`config.mk`:
```
export PLATFORM = ihp-sg13g2
export DESIGN_NAME = serror_scoreboard
export DESIGN_NICKNAME = d
export VERILOG_FILES = /design/src/rtl/serror_scoreboard_pkg.sv /design/src/rtl/serror_scoreboard_sat_counter.sv /design/src/rtl/serror_scoreboard.sv
export SDC_FILE = /design/constraint.sdc
export NUM_CORES = 1
export LEC_CHECK = 0
export ABC_AREA = 1
export BUFFER_PORTS_ARGS = -buffer_cell sg13g2_buf_2
export CORE_ASPECT_RATIO = 1.2
export CORE_MARGIN = 20
export CORE_UTILIZATION = 59
export CTS_BUF_LIST = sg13g2_buf_16
export CTS_CLUSTER_SIZE = 4
export DETAILED_ROUTE_END_ITERATION = 12
export PLACE_DENSITY = 0.95
export RECOVER_POWER = 100
export SETUP_SLACK_MARGIN = 0.1
export SYNTH_ARGS = -nofsm -noshare
export SYNTH_HDL_FRONTEND = slang
export SYNTH_SLANG_ARGS = --single-unit
export TNS_END_PERCENT = 5
```
`constraint.sdc`:
```
create_clock -name Clk -period 5.85 [get_ports Clk]
set_clock_uncertainty 0.1 [all_clocks]
set_input_delay 1.17 -clock Clk [delete_from_list [all_inputs] [get_ports Clk]]
set_output_delay 1.17 -clock Clk [all_outputs]
set_load 0.005 [all_outputs]
```
`src/rtl/serror_scoreboard_pkg.sv`:
```
// ============================================================================
// serror_scoreboard_pkg : shared FSM state type and default sizing constants
// Rev 1.0 : initial release
// ============================================================================
`default_nettype none

package serror_scoreboard_pkg;

  typedef enum logic [1:0] {
    ST_IDLE = 2'd0,
    ST_RUN  = 2'd1,
    ST_DONE = 2'd2
  } state_t;

  localparam int C_DATAWIDTH = 8;
  localparam int C_CNTWIDTH  = 16;
  localparam int C_WINDOW    = 1000;

endpackage

`default_nettype wire

```
`src/rtl/serror_scoreboard_sat_counter.sv`:
```
// ============================================================================
// sat_counter : up-counter with enable and synchronous clear that sticks at all-ones
// Rev 1.0 : initial release
// ============================================================================
`default_nettype none

module sat_counter #(
  parameter int WIDTH = 16
) (
  input  logic             clk,
  input  logic             rst,
  input  logic             i_clr,
  input  logic             i_en,
  output logic [WIDTH-1:0] o_cnt
);

  logic [WIDTH-1:0] cnt_q;
  logic [WIDTH-1:0] cnt_d;

  always_comb begin
    cnt_d = cnt_q;
    if (i_clr) begin
      cnt_d = '0;
    end else if (i_en && (cnt_q != '1)) begin
      cnt_d = cnt_q + WIDTH'(1);
    end
  end

  always_ff @(posedge clk or posedge rst) begin
    if (rst) begin
      cnt_q <= '0;
    end else begin
      cnt_q <= cnt_d;
    end
  end

  assign o_cnt = cnt_q;

endmodule

`default_nettype wire

```
`src/rtl/serror_scoreboard.sv`:
```
// ============================================================================
// serror_scoreboard : two-stage compare of DUT vs reference data over a fixed window
// Rev 1.0 : initial release
// ============================================================================
`default_nettype none

module serror_scoreboard
  import serror_scoreboard_pkg::*;
#(
  parameter int DATAWIDTH = C_DATAWIDTH,
  parameter int CNTWIDTH  = C_CNTWIDTH,
  parameter int WINDOW    = C_WINDOW
) (
  input  logic                 Clk,
  input  logic                 Rst,
  input  logic                 clr,
  input  logic [DATAWIDTH-1:0] meas,
  input  logic [DATAWIDTH-1:0] refd,
  input  logic                 valid,
  output logic [CNTWIDTH-1:0]  sample_cnt,
  output logic [CNTWIDTH-1:0]  err_cnt,
  output logic [CNTWIDTH-1:0]  first_idx,
  output logic [DATAWIDTH-1:0] first_meas,
  output logic [DATAWIDTH-1:0] first_ref,
  output logic                 done,
  output logic                 pass,
  output logic                 fail
);

  localparam logic [CNTWIDTH-1:0] C_WIN_LAST = CNTWIDTH'(WINDOW - 1);

  state_t               state_q, state_d;
  logic                 v1_q, v1_d;
  logic [DATAWIDTH-1:0] meas1_q, meas1_d;
  logic [DATAWIDTH-1:0] ref1_q, ref1_d;
  logic                 fail_q, fail_d;
  logic [CNTWIDTH-1:0]  first_idx_q, first_idx_d;
  logic [DATAWIDTH-1:0] first_meas_q, first_meas_d;
  logic [DATAWIDTH-1:0] first_ref_q, first_ref_d;

  logic w_accept;
  logic w_mismatch;
  logic w_last;

  // clr masks accounting so a sample in flight during restart is dropped
  assign w_accept   = v1_q && (state_q != ST_DONE) && !clr;
  assign w_mismatch = w_accept && (meas1_q != ref1_q);
  assign w_last     = w_accept && (sample_cnt == C_WIN_LAST);

  always_comb begin
    v1_d    = valid;
    meas1_d = meas;
    ref1_d  = refd;
    if (clr) begin
      v1_d    = 1'b0;
      meas1_d = '0;
      ref1_d  = '0;
    end
  end

  always_comb begin
    state_d = state_q;
    if (clr) begin
      state_d = ST_IDLE;
    end else begin
      case (state_q)
        ST_IDLE: if (w_accept) state_d = w_last ? ST_DONE : ST_RUN;
        ST_RUN:  if (w_last)   state_d = ST_DONE;
        ST_DONE: state_d = ST_DONE;
        default: state_d = ST_IDLE;
      endcase
    end
  end

  // index is the pre-increment sample count, i.e. the 0-based sample number
  always_comb begin
    fail_d       = fail_q | w_mismatch;
    first_idx_d  = first_idx_q;
    first_meas_d = first_meas_q;
    first_ref_d  = first_ref_q;
    if (clr) begin
      fail_d       = 1'b0;
      first_idx_d  = '0;
      first_meas_d = '0;
      first_ref_d  = '0;
    end else if (w_mismatch && !fail_q) begin
      first_idx_d  = sample_cnt;
      first_meas_d = meas1_q;
      first_ref_d  = ref1_q;
    end
  end

  always_ff @(posedge Clk or posedge Rst) begin
    if (Rst) begin
      state_q      <= ST_IDLE;
      v1_q         <= 1'b0;
      meas1_q      <= '0;
      ref1_q       <= '0;
      fail_q       <= 1'b0;
      first_idx_q  <= '0;
      first_meas_q <= '0;
      first_ref_q  <= '0;
    end else begin
      state_q      <= state_d;
      v1_q         <= v1_d;
      meas1_q      <= meas1_d;
      ref1_q       <= ref1_d;
      fail_q       <= fail_d;
      first_idx_q  <= first_idx_d;
      first_meas_q <= first_meas_d;
      first_ref_q  <= first_ref_d;
    end
  end

  sat_counter #(.WIDTH(CNTWIDTH)) u_sample_cnt (
    .clk   (Clk),
    .rst   (Rst),
    .i_clr (clr),
    .i_en  (w_accept),
    .o_cnt (sample_cnt)
  );

  sat_counter #(.WIDTH(CNTWIDTH)) u_err_cnt (
    .clk   (Clk),
    .rst   (Rst),
    .i_clr (clr),
    .i_en  (w_mismatch),
    .o_cnt (err_cnt)
  );

  assign first_idx  = first_idx_q;
  assign first_meas = first_meas_q;
  assign first_ref  = first_ref_q;
  assign done       = (state_q == ST_DONE);
  assign fail       = fail_q;
  assign pass       = done & ~fail_q;

endmodule

`default_nettype wire

```
==> results of run 1 <==
[worst paths after layout]
path / start / endpoint / slack [ns] / depth (start not counted)
worst max-delay path: u_err_cnt.o_cnt[0]$_DFFE_PP0P_ / u_err_cnt.o_cnt[6]$_DFFE_PP0P_ / 2.98 / 11
worst min-delay path: u_err_cnt.o_cnt[13]$_DFFE_PP0P_ / u_err_cnt.o_cnt[13]$_DFFE_PP0P_ / 0.20 / 2
worst max register to register: u_err_cnt.o_cnt[0]$_DFFE_PP0P_ / u_err_cnt.o_cnt[6]$_DFFE_PP0P_ / 2.98 / 11
worst min register to register: u_err_cnt.o_cnt[13]$_DFFE_PP0P_ / u_err_cnt.o_cnt[13]$_DFFE_PP0P_ / 0.20 / 2
max in group asynchronous: Rst / first_idx[11]$_DFFE_PP0P_ / 3.52 / 6
min in group asynchronous: Rst / ref1_q[4]$_DFF_PP0_ / 1.21 / 2
[worst register-to-register path, stage by stage, from the launching register on]
cell,delay [ns]
dfrbpq_1,0.22
nand2_1,0.18
nor3_1,0.27
nand4_1,0.28
nor3_1,0.31
nand4_1,0.25
nor3_1,0.35
nand3_1,0.24
nand2_1,0.22
buf_1,0.21
nand2_1,0.08
nand2_1,0.04
[state kept, by name (all words and copies together), names as in the netlist]
register            flops
first_idx              16
u_err_cnt.o_cnt        16
u_sample_cnt.o_cnt     16
first_meas              8
first_ref               8
meas1_q                 8
ref1_q                  8
state_q                 2
fail                    1
v1_q                    1
[through the flow]
stage	hold WS, ns	cells	power (mW)	cell area (sq um)	setup slack, ns
floorplan	0.176	418	0.846	6970	2.92
global placement	0.189	521	0.865	7850	3.21
detailed placement	0.194	521	0.868	7850	3.05
CTS	0.202	550	1.48	8690	3.17
global route	0.218	550	1.51	8530	2.69
finish	0.197	550	1.47	8530	2.98
[final cells by class]
type                       instances  share of cell area
sequential                        84               0.482
multi-input combinational        261               0.278
timing repair buffer             119               0.105
clock buffer                      17              0.0904
inverter                          57              0.0364
clock inverter                    12             0.00766
[metal layers]
metal   up-vias  GRT usage
Metal1     1680          -
Metal2     1558      0.262
Metal3      153      0.126
Metal4        0    0.00869
Metal5        -          0
[power breakdown]
part	total, mW	switching [mW]	internal (mW)
combinational	0.0573	0.0367	0.0206
sequential	0.805	0.00839	0.796
clock	0.612	0.187	0.425
total	1.47	0.232	1.24
[kinds of logic (layout without fill, tap and decap cells)]
group,after synthesis,count (layout),synth area share
flops,84,84,0.590
simple gates,182,182,0.222
mux,1,1,0.00260
compound gates,64,64,0.0906
buf+inv,73,205,0.0651
xor+xnor,14,14,0.0291
[cells in the final DEF (no fill, tap or decap)]
master | netlist | routed
buf_16 | 0 | 17
o21ai_1 | 40 | 40
nand4_1 | 4 | 4
xor2_1 | 5 | 5
nor2_1 | 19 | 19
a21o_1 | 14 | 14
mux2_1 | 1 | 1
and3_1 | 1 | 1
nor3_1 | 15 | 18
nand3_1 | 41 | 41
buf_1 | 12 | 101
dfrbpq_1 | 84 | 84
and2_1 | 2 | 2
nor4_1 | 4 | 4
nand3b_1 | 2 | 2
xnor2_1 | 9 | 9
nand2_1 | 65 | 68
a21oi_1 | 10 | 10
buf_2 | 2 | 18
nor2b_1 | 23 | 23
inv_1 | 57 | 69
==> impl_metrics.env, run 1 <==
export IMPL_overflow=0
export IMPL_setup_worst_path_start_class="register"
export IMPL_cap_violations=0
export IMPL_worstPathCellList="nand2_1 > nor3_1 > nand4_1 > nor3_1 > nand4_1 > nor3_1 > nand3_1 > nand2_1 > buf_1 > nand2_1 > nand2_1"
export IMPL_ant_nets=0
export IMPL_cts_resized=0
export IMPL_synth_seq_area_share=0.590
export IMPL_drv_slew=0
export IMPL_critPathSlowestCell="nor3_1"
export IMPL_hold_buffers=0
export IMPL_leakage_nw=228
export IMPL_post_cts_setup_buffers=0
export IMPL_multi_input_area_sq_um=2370
export IMPL_worst_path_buf_inv=1
export IMPL_io_pins=87
export IMPL_violations="max-fanout violations"
export IMPL_worst_path_largest_cell_delay_ns=0.35
export IMPL_min_period_over_period=0.491
export IMPL_fillers=474
export IMPL_tap_cells=0
export IMPL_synth_avg_cell_area_sq_um=16.7
export IMPL_worstSetupPathType="register to register"
export IMPL_p_per_area_nw_per_um2=173
export IMPL_worstMarginPinSlew_ns=0.350
export IMPL_grt_pass1_wl_mm=23.2
export IMPL_crit_required_ns=5.84
export IMPL_wire_per_inst_um=27.2
export IMPL_synthMostInstantiatedCell="dfrbpq_1"
export IMPL_ys_warn_count=1
export IMPL_start_util=0.622
export IMPL_antenna_found_initial=0
export IMPL_cts_htree_levels=4
export IMPL_fp_dieArea_sq_um=22200
export IMPL_wl_mm=15.0
export IMPL_rsz0062_at_grt="false"
export IMPL_clkSlewWorstSetupHoldPaths_ns=0.02
export IMPL_finalSetupViolCount=0
export IMPL_wl_metal3_mm=5.88
export IMPL_grt_max_degree=17
export IMPL_vias=3391
export IMPL_clk_latency_ns=0.21
export IMPL_design_core_area_sq_um=11200
export IMPL_period_needed_ns=2.87
export IMPL_dr_wl_metal4_um=807
export IMPL_crit_arrival_ns=2.87
export IMPL_clockBufferDepth=2
export IMPL_finalCoreUtilization=0.761
export IMPL_grt_pass1_vias=3402
export IMPL_cts_buffers=17
export IMPL_synthCells=418
export IMPL_crit_family="simple AND/OR/NAND/NOR gates"
export IMPL_max_slew_margin=0.860
export IMPL_synth_distinct_cells=24
export IMPL_nets=560
export IMPL_dieWidth_um=139
export IMPL_yosysTopAreaCell="dfrbpq_1"
export IMPL_synth_ff_type="dfrbpq_1"
export IMPL_final_seq_area_sq_um=4120
export IMPL_hold_violations=0
export IMPL_setup_tns_ns=0
export IMPL_outcome="finished with violations"
export IMPL_syn2layout_area_growth_pct=22.3
export IMPL_cts_sinks=84
export IMPL_io_buffers=86
export IMPL_drtIter0Drc=267
export IMPL_cp_max_fo=8
export IMPL_cp_common_cell="nand2_1"
export IMPL_root_buffer="buf_16"
export IMPL_dr_max_layer_used="Metal4"
export IMPL_vias_per_cell=6.17
export IMPL_antenna_cells=0
export IMPL_vdd_drop_max_mv=2.44
export IMPL_synth_top_cell_area_share=0.590
export IMPL_row_count=30
export IMPL_track_usage=0.0946
export IMPL_drv_fanout=1
export IMPL_syn_area_sq_um=6970
export IMPL_drc_errors=0
export IMPL_drive_gt1_frac=0.0636
export IMPL_synth_common_cells="84 x dfrbpq_1, 65 x nand2_1, 57 x inv_1"
export IMPL_fp_dieH_um=159
export IMPL_end_kind="register"
export IMPL_ys_seq_elements=84
export IMPL_max_freq_ghz=0.348
export IMPL_cts_tree="done"
export IMPL_drt_metal2_wl_mm=8.28
export IMPL_first_pass_iters=4
export IMPL_hp_class="register to register"
export IMPL_synthesis_nets=438
export IMPL_dpl_hpwl_mm=11.0
export IMPL_gp_congestion=0.544
export IMPL_synthTopCellsByArea="dfrbpq_1 59%, nand2_1 6.8%, nand3_1 5.3%"
(Power assumes the default switching activity.)
==> run 2: changes to the inputs <==
--- a/config.mk
+++ b/config.mk
@@ -5,15 +5,15 @@
 export SDC_FILE = /design/constraint.sdc
 export NUM_CORES = 1
 export LEC_CHECK = 0
-export ABC_AREA = 1
+export ABC_AREA = 0
 export BUFFER_PORTS_ARGS = -buffer_cell sg13g2_buf_2
 export CORE_ASPECT_RATIO = 1.2
 export CORE_MARGIN = 20
-export CORE_UTILIZATION = 59
+export CORE_UTILIZATION = 55
 export CTS_BUF_LIST = sg13g2_buf_16
 export CTS_CLUSTER_SIZE = 4
 export DETAILED_ROUTE_END_ITERATION = 12
-export PLACE_DENSITY = 0.95
+export PLACE_DENSITY = 0.93
 export RECOVER_POWER = 100
 export SETUP_SLACK_MARGIN = 0.1
 export SYNTH_ARGS = -nofsm -noshare
==> constraint.sdc (replaced) <==
create_clock -name Clk -period 2.9 [get_ports Clk]
set_clock_uncertainty 0.1 [all_clocks]
set_input_delay 0.58 -clock Clk [delete_from_list [all_inputs] [get_ports Clk]]
set_output_delay 0.58 -clock Clk [all_outputs]
set_load 0.005 [all_outputs]
==> run 2 against run 1 <==
Compared with the run above:
- the run still ends with max-fanout violations unresolved
- core utilization decreased by 4.5 points
- sequential share of layout area decreased by 0.48 points
- die area increased by 5.6%
- worst setup slack got worse by 2.1 ns
- sequential power increased by 100%
- wire length increased by 3.9%
- cell area increased by 1.0%
==> impl_metrics.env, run 2 <==
export IMPL_drive_gt1_frac=0.0718
export IMPL_rsz0062_at_grt="false"
export IMPL_grt_pass1_vias=3376
export IMPL_crit_required_ns=2.89
export IMPL_hp_class="register to register"
export IMPL_hold_buffers=0
export IMPL_critPathSlowestCell="nor4_1"
export IMPL_end_kind="register"
export IMPL_root_buffer="buf_16"
export IMPL_leakage_nw=271
export IMPL_drv_fanout=1
export IMPL_cts_buffers=17
export IMPL_start_util=0.582
export IMPL_clk_latency_ns=0.21
export IMPL_cts_htree_levels=4
export IMPL_multi_input_area_sq_um=2650
export IMPL_nets=539
export IMPL_synth_avg_cell_area_sq_um=17.9
export IMPL_p_int_mw=2.49
export IMPL_antenna_cells=0
export IMPL_cap_violations=0
export IMPL_synthTopCellsByArea="dfrbpq_1 59%, nand2_1 7.5%, a21oi_1 6.7%"
export IMPL_syn2layout_area_growth_pct=23.1
export IMPL_first_pass_iters=4
export IMPL_syn_area_sq_um=7000
export IMPL_grt_max_degree=17
export IMPL_violations="max-fanout violations"
export IMPL_ant_nets=0
export IMPL_mostFrequentLayoutCell="buf_1"
export IMPL_outcome="finished with violations"
export IMPL_vias_per_cell=6.66
export IMPL_overflow=0
export IMPL_cts_resized=0
export IMPL_crit_family="simple AND/OR/NAND/NOR gates"
export IMPL_synthesis_nets=412
export IMPL_p_clk_frac=0.420
export IMPL_drtIter0Drc=209
export IMPL_crit_arrival_ns=2.05
export IMPL_dieWidth_um=143
export IMPL_ys_seq_elements=84
export IMPL_p_comb_frac=0.034
export IMPL_worstSetupPathType="register to register"
export IMPL_stdcell_count=529
export IMPL_worstMarginPinSlew_ns=0.587
export IMPL_synth_ff_type="dfrbpq_1"
export IMPL_cts_sinks=84
export IMPL_period_needed_ns=2.06
export IMPL_row_count=31
export IMPL_io_pins=87
export IMPL_max_slew_margin=0.766
export IMPL_design_core_area_sq_um=12000
export IMPL_fillers=529
export IMPL_dpl_hpwl_mm=10.8
export IMPL_cp_common_cell="buf_1"
export IMPL_synth_distinct_cells=26
export IMPL_post_cts_setup_buffers=0
export IMPL_vdd_drop_max_mv=11.2
export IMPL_yosysTopAreaCell="dfrbpq_1"
export IMPL_cp_max_fo=8
export IMPL_switchingPower_uw=455
export IMPL_hold_violations=0
export IMPL_antenna_found_initial=0
export IMPL_synth_seq_area_share=0.588
export IMPL_min_period_over_period=0.712
export IMPL_pwr_share_seq=0.547
export IMPL_p_per_area_nw_per_um2=342
export IMPL_swShare=0.155
export IMPL_max_freq_ghz=0.484
export IMPL_finalSetupViolCount=0
export IMPL_clockBufferDepth=2
export IMPL_drv_slew=0
export IMPL_wire_per_inst_um=29.4
export IMPL_final_seq_area_sq_um=4120
export IMPL_synthCells=392
export IMPL_drc_errors=0
export IMPL_io_buffers=86
export IMPL_tap_cells=0
export IMPL_wl_mm=15.6
export IMPL_worst_path_buf_inv=3
export IMPL_placed_cells=500
export IMPL_worst_path_largest_cell_delay_ns=0.51
export IMPL_cts_tree="done"
export IMPL_ys_warn_count=1
export IMPL_clkSlewWorstSetupHoldPaths_ns=0.02
export IMPL_synth_top_cell_area_share=0.588
export IMPL_setup_worst_path_start_class="register"
export IMPL_fp_dieArea_sq_um=23400
export IMPL_gp_congestion=0.507
export IMPL_fp_dieH_um=164
export IMPL_setup_tns_ns=0
export IMPL_synthMostInstantiatedCell="dfrbpq_1"
export IMPL_worstPathCellList="xor2_1 > nor4_1 > a21oi_1 > buf_1 > buf_1 > buf_1 > nand2_1 > a21oi_1"
export IMPL_grt_pass1_wl_mm=24.1
export IMPL_mostFrequentLayoutCells="111 x buf_1, 84 x dfrbpq_1, 72 x nand2_1"
export IMPL_track_usage=0.0946
export IMPL_vias=3524
export IMPL_synth_common_cells="84 x dfrbpq_1, 72 x nand2_1, 52 x a21oi_1"
==> run 2: power by group through the flow <==
stage          registers [mW]  clock network (mW)  logic [mW]
2_1_floorplan            1.62                   0      0.0573
3_3_place_gp             1.62                   0      0.0935
3_5_place_dp             1.62                   0      0.0973
4_1_cts                  1.61                1.24       0.103
5_1_grt                  1.61                1.29       0.109
6_report                 1.61                1.23      0.0992
==> run 2: worst reg2reg max path: stages, from the launching register on <==
cell and delay, ns:
dfrbpq_1 0.19, xor2_1 0.12, nor4_1 0.51, a21oi_1 0.36, buf_1 0.21, buf_1 0.16, buf_1 0.17, nand2_1 0.07
a21oi_1 0.07
==> run 2: metrics by stage <==
stage / power, mW / area (sq um) / utilization / setup WS, ns / hold slack, ns
floorplan: 1.68 / 7000 / - / 0.557 / 0.151
global placement: 1.71 / 7940 / 0.660 / 1.16 / 0.166
detailed placement: 1.72 / 7940 / 0.660 / 1.08 / 0.182
CTS: 2.96 / 8780 / 0.729 / 1.13 / 0.196
global route: 3.01 / 8610 / 0.716 / 0.657 / 0.210
finish: 2.94 / 8610 / 0.716 / 0.836 / 0.191
==> run 2: kinds of logic after synthesis <==
kind of cell	after synthesis	share of synthesized area
flops	84	0.588
mux	6	0.0156
compound gates	62	0.0835
simple gates	191	0.245
xor+xnor	19	0.0394
buf+inv	30	0.0288
==> run 2: routing by layer <==
metal	wire length (um)	share of wire	vias to the layer above	global-route usage
Metal1	-	-	1670	-
Metal5	23	0.0015	-	0
Metal3	5370	0.34	199	0.112
Metal2	8940	0.57	1653	0.278
Metal4	1230	0.079	2	0.00874
==> run 2: path summary, 6_finish.rpt <==
kind | start | end | slack (ns) | depth (start not counted)
min in group asynchronous | Rst | ref1_q[0]$_DFF_PP0_ | 0.70 | 3
setup / recovery | meas1_q[5]$_DFF_PP0_ | first_idx[9]$_DFFE_PP0P_ | 0.84 | 8
hold / removal | first_ref[3]$_DFFE_PP0P_ | first_ref[3]$_DFFE_PP0P_ | 0.19 | 2
setup reg to reg | meas1_q[5]$_DFF_PP0_ | first_idx[9]$_DFFE_PP0P_ | 0.84 | 8
max in group asynchronous | Rst | u_sample_cnt.o_cnt[4]$_DFFE_PP0P_ | 1.46 | 5
hold reg to reg | first_ref[3]$_DFFE_PP0P_ | first_ref[3]$_DFFE_PP0P_ | 0.19 | 2
==> run 2: cell type report <==
type                            instances  area share
Multi-Input combinational cell        278       0.307
Clock buffer                           17      0.0895
Sequential cell                        84       0.478
Timing Repair Buffer                  129       0.112
Inverter                                9     0.00569
Clock inverter                         12     0.00758
==> run 3: changes to the inputs <==
--- a/config.mk
+++ b/config.mk
@@ -9,11 +9,11 @@
 export BUFFER_PORTS_ARGS = -buffer_cell sg13g2_buf_2
 export CORE_ASPECT_RATIO = 1.2
 export CORE_MARGIN = 20
-export CORE_UTILIZATION = 55
+export CORE_UTILIZATION = 49
 export CTS_BUF_LIST = sg13g2_buf_16
 export CTS_CLUSTER_SIZE = 4
 export DETAILED_ROUTE_END_ITERATION = 12
-export PLACE_DENSITY = 0.93
+export PLACE_DENSITY = 0.88
 export RECOVER_POWER = 100
 export SETUP_SLACK_MARGIN = 0.1
 export SYNTH_ARGS = -nofsm -noshare
==> constraint.sdc (replaced) <==
create_clock -name Clk -period 1.8 [get_ports Clk]
set_clock_uncertainty 0.1 [all_clocks]
set_input_delay 0.36 -clock Clk [delete_from_list [all_inputs] [get_ports Clk]]
set_output_delay 0.36 -clock Clk [all_outputs]
set_load 0.005 [all_outputs]
==> run 3 against run 2 <==
Compared with the run above:
- the flow still finishes with violations (max-fanout violations)
- die area is 9.0% higher
- first-iteration DRC count decreased by 22%
- wire length is 8.2% lower
- combinational power is 57% higher
- sequential power rose by 61%
- critical path type unchanged
- highest routed layer unchanged
==> impl_metrics.env, run 3 (synthesis results as in run 2) <==
export IMPL_outcome="finished with violations"
export IMPL_violations="max-fanout violations"
export IMPL_first_pass_iters=4
export IMPL_drtIter0Drc=162
export IMPL_worstMarginPinSlew_ns=0.436
export IMPL_worst_r2r_cell_count=5
export IMPL_fp_dieH_um=171
export IMPL_cts_sinks=84
export IMPL_r2r_start="u_sample_cnt.o_cnt[3]$_DFFE_PP0P_"
export IMPL_hold_buffers=0
export IMPL_syn2layout_area_growth_pct=23.6
export IMPL_nets=541
export IMPL_r2r_setup_slack_ns=0.27
export IMPL_design_core_area_sq_um=13500
export IMPL_antenna_cells=0
export IMPL_root_buffer="buf_16"
export IMPL_rsz0062_at_grt="false"
export IMPL_fp_dieArea_sq_um=25500
export IMPL_vdd_drop_max_mv=10.8
export IMPL_start_util=0.517
export IMPL_end_kind="register"
export IMPL_io_buffers=86
export IMPL_drc_errors=0
export IMPL_crit_required_ns=1.79
export IMPL_hold_end="first_ref[2]$_DFFE_PP0P_"
export IMPL_crit_arrival_ns=1.52
export IMPL_min_period_over_period=0.850
export IMPL_post_cts_setup_buffers=0
export IMPL_worst_path_largest_cell_delay_ns=0.43
export IMPL_wire_per_inst_um=26.9
export IMPL_setup_worst_path_start_class="register"
export IMPL_clkSlewWorstSetupHoldPaths_ns=0.02
export IMPL_total_power_mw=4.72
export IMPL_wl_metal3_mm=5.86
export IMPL_io_pins=87
export IMPL_vias=3256
export IMPL_dr_wl_metal4_um=581
export IMPL_mostFrequentLayoutCell="buf_1"
export IMPL_cts_htree_levels=4
export IMPL_holdPathStages=2
export IMPL_clk_latency_ns=0.21
export IMPL_setup_tns_ns=0
export IMPL_antenna_found_initial=0
export IMPL_row_count=33
export IMPL_cp_max_fo=6
export IMPL_grt_max_degree=17
export IMPL_leakage_nw=353
export IMPL_grt_pass1_vias=3262
export IMPL_ant_nets=0
export IMPL_hold_violations=0
export IMPL_drv_slew=0
export IMPL_cts_tree="done"
export IMPL_dieWidth_um=149
export IMPL_overflow=0
export IMPL_hp_start="first_ref[2]$_DFFE_PP0P_"
export IMPL_grt_pass1_wl_mm=22.0
export IMPL_wl_mm=14.3
export IMPL_cts_resized=0
export IMPL_max_slew_margin=0.826
export IMPL_drt_metal2_wl_mm=7.82
export IMPL_finalSetupViolCount=0
export IMPL_cts_buffers=17
export IMPL_drv_fanout=1
export IMPL_track_usage=0.0787
export IMPL_gp_congestion=0.525
export IMPL_mostFrequentLayoutCells="113 x buf_1, 84 x dfrbpq_1, 72 x nand2_1"
export IMPL_max_freq_ghz=0.654
export IMPL_p_per_area_nw_per_um2=546
export IMPL_worstPathCellList="and2_1 > nand4_1 > nor4_1 > and4_1 > nor3_1"
export IMPL_cap_violations=0
export IMPL_hp_class="register to register"
export IMPL_period_needed_ns=1.53
export IMPL_rr_endpoint="u_sample_cnt.o_cnt[14]$_DFFE_PP0P_"
export IMPL_drive_gt1_frac=0.0753
export IMPL_dpl_hpwl_mm=11.1
export IMPL_vias_per_cell=6.13
export IMPL_critPathSlowestCell="nor4_1"
export IMPL_worstSetupPathType="register to register"
export IMPL_clockBufferDepth=2
export IMPL_tap_cells=0
==> run 3: cell types whose count changed in the layout (fill, tap and decap cells not counted) <==
cell | before | now
buf_1 | 111 | 113
nor4_2 | 1 | 3
nor4_1 | 7 | 5
==> run 3: metal layers <==
layer,track usage,vias to the layer above,part of all wire
Metal4,0.00164,2,0.041
Metal1,-,1679,-
Metal3,0.112,87,0.41
Metal2,0.213,1488,0.55
Metal5,0,-,0.0012
==> run 3: through the flow <==
stage	util	worst slack, ns	cells	area (sq um)	hold slack (ns)
after floorplan	-	0.400	392	7000	0.151
after global placement	0.589	0.342	502	7970	0.164
after detailed placement	0.589	0.318	502	7970	0.189
after CTS	0.650	0.292	531	8800	0.181
after global routing	0.639	0.128	531	8650	0.178
final	0.639	0.270	531	8650	0.192
==> run 3: report_power, final <==
part | total [mW] | switching (mW) | internal, mW
logic | 0.156 | 0.0994 | 0.0570
registers | 2.59 | 0.0195 | 2.57
clock network | 1.97 | 0.593 | 1.38
total | 4.72 | 0.712 | 4.01
==> run 3: final cells by class <==
class                           instances  area, sq um
Fill cell                             686         4880
Sequential cell                        84         4120
Multi-Input combinational cell        278         2670
Inverter                                9         49.0
Timing Repair Buffer                  131          983
Clock inverter                         12         65.3
Clock buffer                           17          771
==> run 3: worst max-delay path by stage <==
stage | cells past startpoint | from | slack (ns) | endpoint
after floorplan | 1 | Rst | 0.40 | fail$_DFF_PP0_
after global placement | 6 | meas1_q[5]$_DFF_PP0_ | 0.34 | first_idx[3]$_DFFE_PP0P_
after detailed placement | 6 | meas1_q[5]$_DFF_PP0_ | 0.32 | first_idx[12]$_DFFE_PP0P_
after CTS | 6 | meas1_q[5]$_DFF_PP0_ | 0.29 | first_idx[3]$_DFFE_PP0P_
after global routing | 5 | u_sample_cnt.o_cnt[3]$_DFFE_PP0P_ | 0.13 | u_sample_cnt.o_cnt[14]$_DFFE_PP0P_
final | 5 | u_sample_cnt.o_cnt[3]$_DFFE_PP0P_ | 0.27 | u_sample_cnt.o_cnt[14]$_DFFE_PP0P_
==> run 3: critical path: cells and delay by family, from the launching register on <==
kind	cells	cell delay, ns
simple gates	5	1.09
flops	1	0.24
